$ cat config.mk
export PLATFORM = ihp-sg13g2
export DESIGN_NAME = mem_stage_lmsm
export DESIGN_NICKNAME = d
export VERILOG_FILES = /design/src/rtl/mem_stage_lmsm.sv
export SDC_FILE = /design/constraint.sdc
export NUM_CORES = 1
export LEC_CHECK = 0
export ABC_AREA = 1
export BUFFER_PORTS_ARGS = -buffer_cell sg13g2_buf_2
export CAP_MARGIN = 20
export CORE_AREA = 18 18 91 147
export CTS_CLUSTER_DIAMETER = 200
export DETAILED_ROUTE_END_ITERATION = 6
export DIE_AREA = 0 0 109 165
export HOLD_SLACK_MARGIN = 0.02
export PLACE_DENSITY = 0.86
export SYNTH_ARGS = -nofsm -noshare
export SYNTH_HDL_FRONTEND = slang
export SYNTH_SLANG_ARGS = --single-unit
$ cat constraint.sdc
create_clock -name clk -period 2.7 [get_ports clk]
set_input_delay 0.27 -clock clk [delete_from_list [all_inputs] [get_ports clk]]
set_output_delay 0.27 -clock clk [all_outputs]
set_load 0.02 [all_outputs]
$ cat src/rtl/mem_stage_lmsm.sv
// Memory stage: single-cycle LW/SW plus one-access-per-cycle LM/SM sequencing with upstream stall.
// Optional MEM_WAIT_EN adds a mem_ready input that holds any access cycle until the memory accepts it.
module mem_stage_lmsm #(
  parameter int AW = 16,
  parameter int DW = 16
) (
  input  logic          clk,
  input  logic          reset,
  input  logic          in_valid,
  input  logic [5:0]    in_op,
  input  logic [2:0]    in_regA,
  input  logic [AW-1:0] in_addr,
  input  logic [DW-1:0] in_sdata,
  input  logic [7:0]    in_list,
  input  logic [1:0]    in_ccr,
  output logic [2:0]    rf_raddr,
  input  logic [DW-1:0] rf_rdata,
  output logic [AW-1:0] mem_addr,
  output logic [DW-1:0] mem_wdata,
  output logic          mem_we,
  output logic          mem_re,
  input  logic [DW-1:0] mem_rdata,
`ifdef MEM_WAIT_EN
  input  logic          mem_ready,
`endif
  output logic          stall,
  output logic          wb_valid,
  output logic [2:0]    wb_reg,
  output logic [DW-1:0] wb_data,
  output logic          ccr_we,
  output logic [1:0]    ccr_val,
  output logic [1:0]    dbg_state
);

  typedef enum logic [1:0] {IDLE = 2'd0, LM_RUN = 2'd1, SM_RUN = 2'd2} state_t;

  state_t        state_q, state_d;
  logic [7:0]    list_q, list_d;
  logic [AW-1:0] addr_q, addr_d;
  logic          rd_pend_q, rd_pend_d;
  logic          rd_lw_q, rd_lw_d;
  logic [2:0]    rd_reg_q, rd_reg_d;
  logic          carry_q, carry_d;

  logic          rdy;
  logic          do_seq, seq_sm;
  logic [7:0]    cur_list, rest;
  logic [AW-1:0] cur_addr;
  logic [2:0]    k;
  logic          unused_ok;

`ifdef MEM_WAIT_EN
  assign rdy = mem_ready;
`else
  assign rdy = 1'b1;
`endif

  assign unused_ok = ^{in_op[1:0], in_ccr[1]};

  // In IDLE the sequence is serviced straight from the ex_mem register.
  assign cur_list = (state_q == IDLE) ? in_list : list_q;
  assign cur_addr = (state_q == IDLE) ? in_addr : addr_q;
  assign rest     = cur_list & (cur_list - 8'd1);

  always_comb begin
    k = 3'd0;
    for (int i = 7; i >= 0; i--) begin
      if (cur_list[i]) k = 3'(i);
    end
  end

  always_comb begin
    state_d   = state_q;
    list_d    = list_q;
    addr_d    = addr_q;
    rd_pend_d = 1'b0;
    rd_lw_d   = 1'b0;
    rd_reg_d  = 3'd0;
    carry_d   = carry_q;
    mem_addr  = '0;
    mem_wdata = '0;
    mem_we    = 1'b0;
    mem_re    = 1'b0;
    rf_raddr  = 3'd0;
    stall     = 1'b0;
    do_seq    = 1'b0;
    seq_sm    = 1'b0;
    if (!reset) begin
      unique case (state_q)
        IDLE: begin
          if (in_valid) begin
            unique case (in_op[5:2])
              4'b0100: begin
                mem_re   = 1'b1;
                mem_addr = in_addr;
                stall    = !rdy;
                if (rdy) begin
                  rd_pend_d = 1'b1;
                  rd_lw_d   = 1'b1;
                  rd_reg_d  = in_regA;
                  carry_d   = in_ccr[0];
                end
              end
              4'b0101: begin
                mem_we    = 1'b1;
                mem_addr  = in_addr;
                mem_wdata = in_sdata;
                stall     = !rdy;
              end
              4'b0110, 4'b0111: begin
                do_seq = (in_list != 8'd0);
                seq_sm = in_op[2];
              end
              default: ;
            endcase
          end
        end
        LM_RUN: do_seq = 1'b1;
        SM_RUN: begin
          do_seq = 1'b1;
          seq_sm = 1'b1;
        end
        default: state_d = IDLE;
      endcase
    end
    if (do_seq) begin
      mem_addr = cur_addr;
      if (seq_sm) begin
        mem_we    = 1'b1;
        rf_raddr  = k;
        mem_wdata = rf_rdata;
      end else begin
        mem_re = 1'b1;
      end
      // The final access of a sequence releases the pipeline in its own cycle.
      stall = !rdy || (rest != 8'd0);
      if (rdy) begin
        list_d = rest;
        addr_d = cur_addr + AW'(1);
        if (!seq_sm) begin
          rd_pend_d = 1'b1;
          rd_reg_d  = k;
        end
        if (rest == 8'd0) state_d = IDLE;
        else              state_d = seq_sm ? SM_RUN : LM_RUN;
      end
    end
  end

  always_ff @(posedge clk) begin
    if (reset) begin
      state_q   <= IDLE;
      list_q    <= 8'd0;
      addr_q    <= '0;
      rd_pend_q <= 1'b0;
      rd_lw_q   <= 1'b0;
      rd_reg_q  <= 3'd0;
      carry_q   <= 1'b0;
    end else begin
      state_q   <= state_d;
      list_q    <= list_d;
      addr_q    <= addr_d;
      rd_pend_q <= rd_pend_d;
      rd_lw_q   <= rd_lw_d;
      rd_reg_q  <= rd_reg_d;
      carry_q   <= carry_d;
    end
  end

  // Read data arrives the cycle after the strobe, so write-back uses it directly.
  assign wb_valid  = rd_pend_q;
  assign wb_reg    = rd_reg_q;
  assign wb_data   = rd_pend_q ? mem_rdata : '0;
  assign ccr_we    = rd_lw_q;
  assign ccr_val   = rd_lw_q ? {(mem_rdata == '0), carry_q} : 2'b00;
  assign dbg_state = state_q;

endmodule

[Word-level counts from Yosys, hierarchy flattened]
Cells that the tools add are included.
Operators by class
  $add $sub $neg: 2
  equal/unequal tests: 7
  multiplexer cells: 57
  bitwise operators: 1
  reduce and logical (&&, ||, !) cells: 10
Operators by type and width (count)
  16-bit two-way mux: 13
  3-bit two-way mux: 15
  1-bit two-way mux: 21
  16-bit by 1-bit adder with 16-bit output, second input constant: 1
  4-bit by 3-bit equality test with 1-bit output, second input constant: 4
  16-bit logical NOT: 1
  8-bit nonzero test: 2
  2-bit two-way mux: 5
  8-bit bitwise AND: 1
  8-bit logical NOT: 1
  8-bit two-way mux: 1
  8-bit by 1-bit subtractor with 8-bit output, second input constant: 1
  2-bit OR reduction: 3
  1-bit one-hot mux with 2 select lines: 2
  3-bit AND reduction: 1
  3-bit OR reduction: 1
  2-bit by 1-bit equality test with 1-bit output, second input constant: 1
  2-bit equality test, second input constant: 1
  2-bit logical NOT: 1
  2-bit by 1-bit != test with 1-bit output, second input constant: 1
Storage, ports and cells
  register bits: 32
  input port bits: 86
  output and inout port bits: 63
  word-level logic and storage cells: 84

[Depth between registers and ports, before layout]
Gate-level depths: netlist of run 1.
  word-level depth: 12
  depth in mapped cells: 15
  depth with buffers taken out: 14

[Worst setup path after synthesis of run 1]
OpenSTA, ideal clock, no wires.
  path type: reg-to-output
  from: register state_q[1] (netlist: dbg_state[1])
  to: output port rf_raddr[0]
  arrival: 1.572 ns
  data required time: 2.430 ns
  path slack: 0.858 ns
  stages on the path, launching flop included: 12
  buffers on the path: 4
  cells stage by stage: dfrbpq_1 nor2_2 buf_2 buf_2 buf_1 buf_1 a21oi_1 o21ai_1 a21oi_1 o21ai_1 nand2_1 nor2b_1
On the way
  cells in the longest elaborated chain, start to end: 12
  elaborated cells on any way between the ends: 19
  those cells by class: eq/ne: 2; mux: 15; reduce/logical: 2
Ends and longest elaborated chain
  from (decl): RTL line 37  | state_t state_q, state_d;
  from (signal assigned): RTL line 160  | state_q <= state_d;
  2-bit logical NOT: RTL line 61, 89
  8-bit two-way mux: RTL line 61  | assign cur_list = (state_q == IDLE) ? in_list : list_q;
  3-bit two-way mux (8 in a row): RTL line 68  | if (cur_list[i]) k = 3'(i);
  3-bit two-way mux: RTL line 128  | if (seq_sm) begin
  3-bit two-way mux *: RTL line 126  | if (do_seq) begin
  to (decl): RTL line 16  | output logic [2:0] rf_raddr,
Every way passes the cells marked *; elsewhere a longest branch is shown, timed or not.

[Final worst setup path of run 1]
  from: register state_q[1] (netlist: dbg_state[1])
  to: output port stall
On the way
  cells in the longest elaborated chain, start to end: 6
  elaborated cells on any way between the ends: 11
  those cells by class: add/sub: 1; eq/ne: 2; mux: 4; bitwise: 1; reduce/logical: 3
Ends and longest elaborated chain
  2-bit logical NOT: RTL line 61, 89
  8-bit two-way mux: RTL line 61
  8-bit by 1-bit subtractor with 8-bit output: RTL line 63  | assign rest = cur_list & (cur_list - 8'd1);
  8-bit bitwise AND: RTL line 63
  8-bit nonzero test: RTL line 136  | stall = !rdy || (rest != 8'd0);
  1-bit two-way mux *: RTL line 126
  to (decl): RTL line 26  | output logic stall,
Marked as above.

==> impl_results.md, run 1 <==
* Filler Cells Inserted at around 500
* Max_slew headroom at just under 90%
* Pwr Total at 1.07 mW
* Tmin final at between 2 and 2.5 ns
* Least-Margin Pin Slew at 0.282 ns
* Total Neg Setup Slack at 0 ns
* Die Wd at 109 um
* Ys Warns at 1
* Slew Limit Fails at 0
* First-pass GRT wire length at approximately 20,000 um
* Antenna violations before repair at 0
* Vias post-DR at approximately 3,200
* Leakage at between 150 and 200 nW
* IO buf count at about 150
* # diodes at 0
* ANT nets after route at 0
* Gpl congestion at around 0.62
* Post-Route WL at roughly 13,000 um
* Final Hold Vio Count at 0
* Final setup viols at 0
* XOR/XNOR Fraction of Synth Area at 2.51%
* Initial DRC Count at between 200 and 250
* Mean Syn Cell Area at 11.1 um^2
* CTS buffer count at 9
* Worst IR Drop VDD at around 3100 uV
* Tap cells at 0
* Drt first pass iters at 4
* Post-Syn Instances at 415
* Multi-input gate area at 0.00255 mm^2
* Fmax at between 0.4 and 0.5 GHz
* Period Utilization, post-route at about 90%
* CP endpoint kind: primary output
* Grt total ovfl at 0
* Clock Latency Late Sink at around 0.22 ns
* CP max FO at 8
* RSZ-0062 raised after global routing: no
* Post-synthesis simple-gate area fraction at between 30% and 40%
* Max Cap Viol at 0
* Metal2 WL at ~7700 um
* Nets at between 600 and 700
* Outcome: finished, final reports clean
* GR Util All Layers at about 10%
* CTS Root Cell: buf_4
* Setup Fix Bufs, Post-CTS at 0
* Max-fanout violation count at 0
* Drt drc at 0
* Initial Util at between 50% and 60%
* Wire length per cell at between 20 and 25 um
* Max reg flops at 16
* CP peak stage delay at between 0.2 and 0.3 ns
* Die H at 165 um
* Most used cell, CP: nor2_1
* Metal3 WL at about 4800 um
* Register area share after synthesis at between 30% and 40%
* Ports at between 100 and 150
* Hold Path Class: in2reg
* Compound-Gate Fraction of Synth Area at 21.2%
* CP arrival at between 2 and 2.5 ns
* Crit start category: flop
* Metal4 routed WL at around 400 um
* Hold WS at approximately 0.21 ns
* CTS H-tree depth at 3
* Die area at 0.0180 mm^2
* Hold-fix buffers at CTS at 0
* CTS tree: built
* Post_cts resized at 0
* Share of layout cells above drive strength 1 at 26.3%
* Setup CP Type: reg2out
* Syn Std Cell Area at around 0.0046 mm^2
* Core Area at roughly 0.009 mm^2
* HPWL after DPL at 11,300 um
* Area added between synthesis and finish at 37.2%
* Pwr/cell area at around 170 mW/mm^2
* Vias in the first global route at ~3,100
* CTS max path bufs at 2
* Netlist cell types at 24
* CP Data Required Time at about 2.4 ns
* Largest family of logic cells by synthesized area: simple AND/OR/NAND/NOR gates
* Largest net degree at the start of global routing at 9
* Row count at 33
* Vias per cell at about 5.2
* Clock-pin slew on the worst setup and hold paths at approximately 0.04 ns
* Fin Clk Skew at around 0.0041 ns
* Utilization after layout at between 70% and 80%
* Post-synthesis mux area share at 0%
* Worst path slowest cell: dfrbpq_1
* Post-synthesis register bit count at 31
* Sink Count at 31
* Worst-path cell chain: nor2_2 > buf_1 > nand2_1 > o21ai_1 > nand2_1 > nor2_1 > inv_1 > nor2_1 > nand2_1 > nor2_1 > a21oi_1 > inv_1 > nand3_1 > nor4_2 > nor2_1 > buf_2
* FF+latch area at between 0.0015 and 0.002 mm^2
==> power by group <==
part	total (mW)	switching (mW)	internal, mW
registers	0.658	0.00788	0.650
clock network	0.230	0.107	0.123
logic	0.187	0.108	0.0792
==> synth_stat cells <==
master / n / area (um^2)
tiehi: 1 / 7.26
and2_1: 1 / 9.07
nor2_1: 28 / 203
xnor2_1: 8 / 116
nor4_1: 6 / 65.3
a21oi_1: 39 / 354
o21ai_1: 62 / 562
buf_8: 1 / 23.6
nor2b_1: 22 / 200
a21o_1: 2 / 25.4
nor3_1: 6 / 54.4
buf_1: 13 / 94.3
a21oi_2: 1 / 14.5
inv_1: 78 / 425
or4_1: 3 / 43.5
nor3_2: 2 / 32.7
nand2b_1: 6 / 54.4
nand4_1: 5 / 54.4
dfrbpq_1: 31 / 1520
nand3_1: 11 / 99.8
nor2_2: 2 / 21.8
a22oi_1: 2 / 21.7
nand2_1: 83 / 602
buf_2: 2 / 18.1
==> critical path, delay by kind of cell, from the launching register on <==
kind | cells | cell delay [ns]
buffers and inverters | 4 | 0.40
and+or+nand+nor | 10 | 1.07
AOI/OAI and AO/OA | 2 | 0.16
DFF | 1 | 0.25
==> stage by stage <==
| step | instances | setup WS (ns) | area, um^2 |
|---|---|---|---|
| floorplan | 445 | 0.858 | 4840 |
| global placement | 598 | 0.504 | 6190 |
| detailed placement | 598 | 0.471 | 6190 |
| CTS | 608 | 0.205 | 6330 |
| global route | 608 | 0.0797 | 6340 |
| finish | 608 | 0.333 | 6340 |
==> metal layers <==
metal,share of wire (%),vias to the layer above,global-route usage [%]
Metal4,3.2,0,0
Metal5,0,-,0
Metal3,37,85,13.1
Metal2,60,1378,29.6
Metal1,-,1704,-
==> final cells by class <==
cell class / count / area share [%]
multi-input cells: 289 / 40.2
flip-flops and latches: 31 / 24.0
repair buffers: 169 / 23.5
inverters: 78 / 6.70
tie cells: 31 / 3.55
clock buffers: 9 / 2.06
clock inverters: 1 / 0.0859
==> layout by cell type, fill, tap and decap left out, types with 2 or more instances in the layout <==
cell	count
a21o_1	2
a21oi_1	39
a22oi_1	2
buf_1	24
buf_2	145
buf_4	9
dfrbpq_1	31
inv_1	79
nand2_1	83
nand2b_1	6
nand3_1	11
nand4_1	5
nor2_1	28
nor2_2	2
nor2b_1	22
nor3_1	6
nor3_2	2
nor4_1	5
o21ai_1	62
or4_1	3
tiehi	31
xnor2_1	8
==> path summary, 6_finish.rpt <==
kind | start | endpoint | slack, ns | depth (start not counted)
setup / recovery | dbg_state[1] | stall | 0.33 | 16
hold / removal | in_regA[2] | wb_reg[2] | 0.21 | 3
setup reg to reg | dbg_state[1] | addr_q[15] | 0.47 | 11
hold reg to reg | addr_q[6] | addr_q[6] | 0.30 | 2
==> cells by family (layout without fill, tap and decap cells) <==
| family | after synthesis | after routing |
|---|---|---|
| AOI/OAI and AO/OA | 106 | 106 |
| xor gates and xnor gates | 8 | 8 |
| buffers and inverters | 94 | 257 |
| DFF | 31 | 31 |
| other | 1 | 31 |
| and+or+nand+nor | 175 | 175 |
Power figures use the tool's default switching activity.
==> run 2: changes to the inputs <==
- CORE_AREA: 18 18 91 147 -> 18 18 94 152
- DIE_AREA: 0 0 109 165 -> 0 0 112 170
- PLACE_DENSITY: 0.86 -> 0.8
- clock period: 2.7 -> 2.6 ns (I/O delays scaled with it)
==> impl_results.md, run 2 (synthesis results as in run 1) <==
* Outcome: finished, final reports clean
* Initial DRC Count at just over 200
* Utilization after layout at between 60% and 70%
* CP max FO at 8
* Fin Clk Skew at between 0.006 and 0.007 ns
* Vias in the first global route at roughly 2,900
* Crit start category: flop
* Setup CP Type: reg2out
* Hold-fix buffers at CTS at 0
* Max reg flops at 16
* Die Wd at 112 um
* Tmin final at between 2 and 2.5 ns
* Fmax at around 0.43 GHz
* Core Area at ~0.01 mm^2
* Max_slew headroom at roughly nine tenths
* Delay-heaviest family, CP: simple AND/OR/NAND/NOR gates
* CP peak stage delay at approximately 0.24 ns
* Initial Util at 46.4%
* Die area at around 0.019 mm^2
* Wire length per cell at 21.0 um
* First-pass GRT wire length at ~20,000 um
* Max-fanout violation count at 0
* CTS max path bufs at 2
* GR Util All Layers at 9.41%
* Gpl congestion at approximately 0.61
* CP Buf/Inv Count at 6
* Vias per cell at 5.11
* Tap cells at 0
* Row count at 35
* Final Hold Vio Count at 0
* CTS tree: built
* CP arrival at about 2.1 ns
* Drt first pass iters at 4
* Die H at around 170 um
* CP endpoint kind: primary output
* CTS buffer count at 9
* Area added between synthesis and finish at 37.8%
* Sink Count at 31
* Total Neg Setup Slack at 0 ns
* ANT nets after route at 0
* Share of layout cells above drive strength 1 at between 20 and 30%
* # diodes at 0
* Final setup viols at 0
* CTS Root Cell: buf_4
* Worst path slowest cell: dfrbpq_1
* Clock-pin slew on the worst setup and hold paths at 0.04 ns
* Drt drc at 0
* HPWL after DPL at around 11,000 um
* GR Metal2 Demand/Resource at a little over a quarter
* RSZ-0062 raised after global routing: no
* Pwr/cell area at roughly 170 mW/mm^2
* Hold WS at approximately 0.19 ns
* Vias post-DR at between 3,000 and 4,000
* Largest net degree at the start of global routing at 9
* Max Cap Viol at 0
* Hold Path Class: in2reg
* Clock Latency Late Sink at around 0.22 ns
* Slew Limit Fails at 0
* Period Utilization, post-route at between 80% and 90%
* CP Data Required Time at between 2 and 2.5 ns
* Antenna violations before repair at 0
* Worst-path cell chain: nor2_2 > buf_1 > buf_2 > nand2b_1 > o21ai_1 > inv_1 > nor2_1 > inv_1 > nor2_1 > nand2_1 > nor2_1 > a21oi_1 > inv_1 > nand3_1 > nor4_2 > nor2_1 > buf_2
* Grt peak-use layer: Metal2
* Least-Margin Pin Slew at about 0.28 ns
* Nets at 698
* Metal4 Use GR at 0%
* Commonest non-fill, non-tap cell in the layout: buf_2
* CTS H-tree depth at 3
* IO buf count at approximately 150
* Grt total ovfl at 0
* Leakage at between 200 and 300 nW
* Commonest cells after routing, fill and taps aside: buf_2 (149), nand2_1 (83), inv_1 (79)
* Worst IR Drop VDD at 3500 uV
* Most used cell, CP: nor2_1
* Ports at 149
* Metal3 usage at between 10% and 20%
* Post-Route WL at 12,800 um
## run 2: changes by cell type in the layout (fill, tap and decap cells not counted)
| cell | before | now |
|---|---|---|
| buf_1 | 24 | 23 |
| buf_2 | 145 | 149 |
## run 2: per-layer routing
layer | up-vias | wire length [um]
Metal1 | 1712 | -
Metal2 | 1326 | 6990
Metal3 | 87 | 5240
Metal4 | 0 | 613
Metal5 | - | 0
## run 2: cell type report
class	count	area (um^2)
Sequential cell	31	1520
Timing Repair Buffer	172	1520
Clock inverter	1	5.44
Clock buffer	9	131
Tie cell	31	225
Inverter	78	425
Fill cell	569	3600
Multi-Input combinational cell	289	2550
## run 2: repair_timing
action	CTS	global route
endpoints found under the setup margin	0	1
resized for setup	0	2
setup buffers	0	2
## run 2: final timing paths
kind,start,slack (ns),endpoint,depth (start not counted)
setup / recovery,dbg_state[1],0.28,stall,17
hold / removal,reset,0.19,addr_q[15],2
hold reg to reg,addr_q[11],0.30,addr_q[11],2
setup reg to reg,dbg_state[1],0.40,addr_q[14],15
## run 2: stage by stage
stage          instances  power [mW]  instance area, um^2  setup slack [ns]
3_3_place_gp         599       0.876                 6210             0.376
2_1_floorplan        445       0.796                 4840             0.768
3_5_place_dp         599       0.881                 6210             0.348
4_1_cts              609        1.12                 6340            0.0543
5_1_grt              611        1.17                 6370           0.00264
6_report             611        1.11                 6370             0.284
## run 2: power breakdown
group          switching (mW)  internal (mW)
Combinational           0.111         0.0833
Clock                   0.109          0.127
Sequential            0.00851          0.675
Total                   0.228          0.885
==> run 3: changes to the inputs <==
- CORE_AREA: 18 18 94 152 -> 18 18 97 158
- DIE_AREA: 0 0 112 170 -> 0 0 115 176
- PLACE_DENSITY: 0.8 -> 0.78
- clock period: 2.6 -> 1.9 ns (I/O delays scaled with it)
==> impl_results.md, run 3 (synthesis results as in run 1) <==
* Outcome: finished, final reports clean
* Hold Path Class: in2reg
* Wire length per cell at approximately 21 um
* Internal power at between 1 and 1.5 mW
* Setup CP Type: reg2reg
* RSZ-0062 raised after global routing: yes
* ANT nets after route at 0
* Leakage at 281 nW
* CP peak stage delay at 0.19 ns
* Drt first pass iters at 4
* Sink Count at 31
* CP endpoint kind: flop
* Pwr Total at about 1.6 mW
* Hold WS at approximately 0.14 ns
* GR Util All Layers at 8.66%
* CTS H-tree depth at 3
* Clock-pin slew on the worst setup and hold paths at about 0.040 ns
* Sequential Power Share at roughly three fifths
* Dpl cells at just over 600
* Final setup viols at 0
* Max reg flops at 16
* Final Cell Area at between 0.006 and 0.007 mm^2
* Share of layout cells above drive strength 1 at 29.3%
* Sw frac at between 20% and 30%
* Worst-path cell chain: nor2_2 > buf_1 > buf_2 > nor2_1 > a21oi_1 > buf_1 > inv_1 > nor3_1 > nand4_1 > nor3_1 > nand4_1 > nor3_1 > nor2b_1 > a21oi_1
* CTS Root Cell: buf_4
* Initial DRC Count at 141
* CTS tree: built
* Drt drc at 0
* Final Hold Vio Count at 0
* Fin Clk Skew at approximately 0.0055 ns
* Finished Layout Cells at ~630
* Row count at 36
* Grt total ovfl at 0
* Ports at about 150
* Least-Margin Pin Slew at roughly 0.25 ns
* HPWL after DPL at 11,100 um
* # diodes at 0
* Max_slew headroom at around 90%
* First-pass GRT wire length at ~20,000 um
* Worst path slowest cell: dfrbpq_1
* Fmax at between 0.5 and 0.6 GHz
* CP Data Required Time at ~2.0 ns
* Area added between synthesis and finish at 43.6%
* Commonest non-fill, non-tap cell in the layout: buf_2
* Gpl congestion at around 0.53
* Core Area at 0.0107 mm^2
* Crit start category: flop
* Initial Util at roughly 43%
* Die area at approximately 0.02 mm^2
* Max Cap Viol at 0
* Vias post-DR at about 3,200
* Post-Route WL at 13,100 um
* Combinational fraction of design power at 18.0%
* Placed Area at ~0.0064 mm^2
* Period Utilization, post-route at between 90% and 100%
* IO buf count at about 150
* Clk pwr share at 21.8%
* Slew Limit Fails at 0
* CP max FO at 8
* CTS max path bufs at 2
* Die H at roughly 180 um
* Worst IR Drop VDD at 4420 uV
* Antenna violations before repair at 0
* Most used cell, CP: nor3_1
* Tmin final at about 1.8 ns
* Vias per cell at 5.12
* Clock Latency Late Sink at roughly 0.22 ns
* Pwr/cell area at 234 mW/mm^2
* Largest net degree at the start of global routing at 9
* Tap cells at 0
* Nets at 719
* Hold-fix buffers at CTS at 0
* Commonest cells after routing, fill and taps aside: buf_2 (152), nand2_1 (81), inv_1 (77)
* Vias in the first global route at slightly above 3,000
* Max-fanout violation count at 0
* Die Wd at ~120 um
* Filler Cells Inserted at 640
* NetSw at 0.332 mW
* CTS buffer count at 9
* Total Neg Setup Slack at 0 ns
* CP arrival at a little under 2 ns
## run 3: cell count changes in the layout (fill, tap and decap cells not counted), moves of 3 or more
| cell | previous run | this run |
|---|---|---|
| nor2_2 | 2 | 6 |
| buf_1 | 23 | 36 |
| nor2_1 | 28 | 24 |
| buf_2 | 149 | 152 |
| buf_4 | 9 | 13 |
## run 3: final timing paths
| kind | start | depth (start not counted) | to | slack, ns |
|---|---|---|---|---|
| worst max-delay path | dbg_state[1] | 14 | addr_q[15] | 0.06 |
| worst min register to register | list_q[1] | 2 | list_q[1] | 0.30 |
| worst max register to register | dbg_state[1] | 14 | addr_q[15] | 0.06 |
| worst min-delay path | reset | 2 | addr_q[15] | 0.14 |
## run 3: through the flow
stage	utilization [%]	setup WS, ns
after floorplan	-	0.138
after global placement	59.3	0.132
after detailed placement	59.3	0.0413
after CTS	60.8	0.0130
after global routing	62.0	-0.130
final	62.0	0.0577
## run 3: repair_timing
action | CTS | global route
gates cloned | 0 | 0
setup buffers | 1 | 6
pin swaps | 1 | 5
endpoints found under the setup margin | 26 | 41
resized for setup | 5 | 17
## run 3: layout make-up
class                   count  area [um^2]  share of cell area, %
flip-flops and latches     31         1520                   22.9
multi-input cells         289         2600                   39.2
clock buffers               9          131                   1.97
tie cells                  31          225                   3.39
repair buffers            193         1720                   25.9
clock inverters             1         5.44                 0.0820
inverters                  78          432                   6.51
## run 3: power by group through the flow
stage	clock, mW	combinational (mW)	sequential (mW)
final	0.338	0.280	0.934
after CTS	0.344	0.271	0.933
after global routing	0.376	0.310	0.935
after detailed placement	0	0.267	0.943
after global placement	0	0.261	0.943
after floorplan	0	0.147	0.942
## run 3: worst max-delay path: cells and delay by family, from the launching register on
family / cells / cell delay, ns
buf+inv: 4 / 0.50
compound gates: 2 / 0.17
simple gates: 8 / 0.85
flops: 1 / 0.19
## run 3: per-layer routing
| metal | global-route usage, % | routed length (um) |
|---|---|---|
| Metal4 | 0 | 512 |
| Metal2 | 24.6 | 7640 |
| Metal5 | 0 | 0 |
| Metal3 | 11.2 | 4920 |
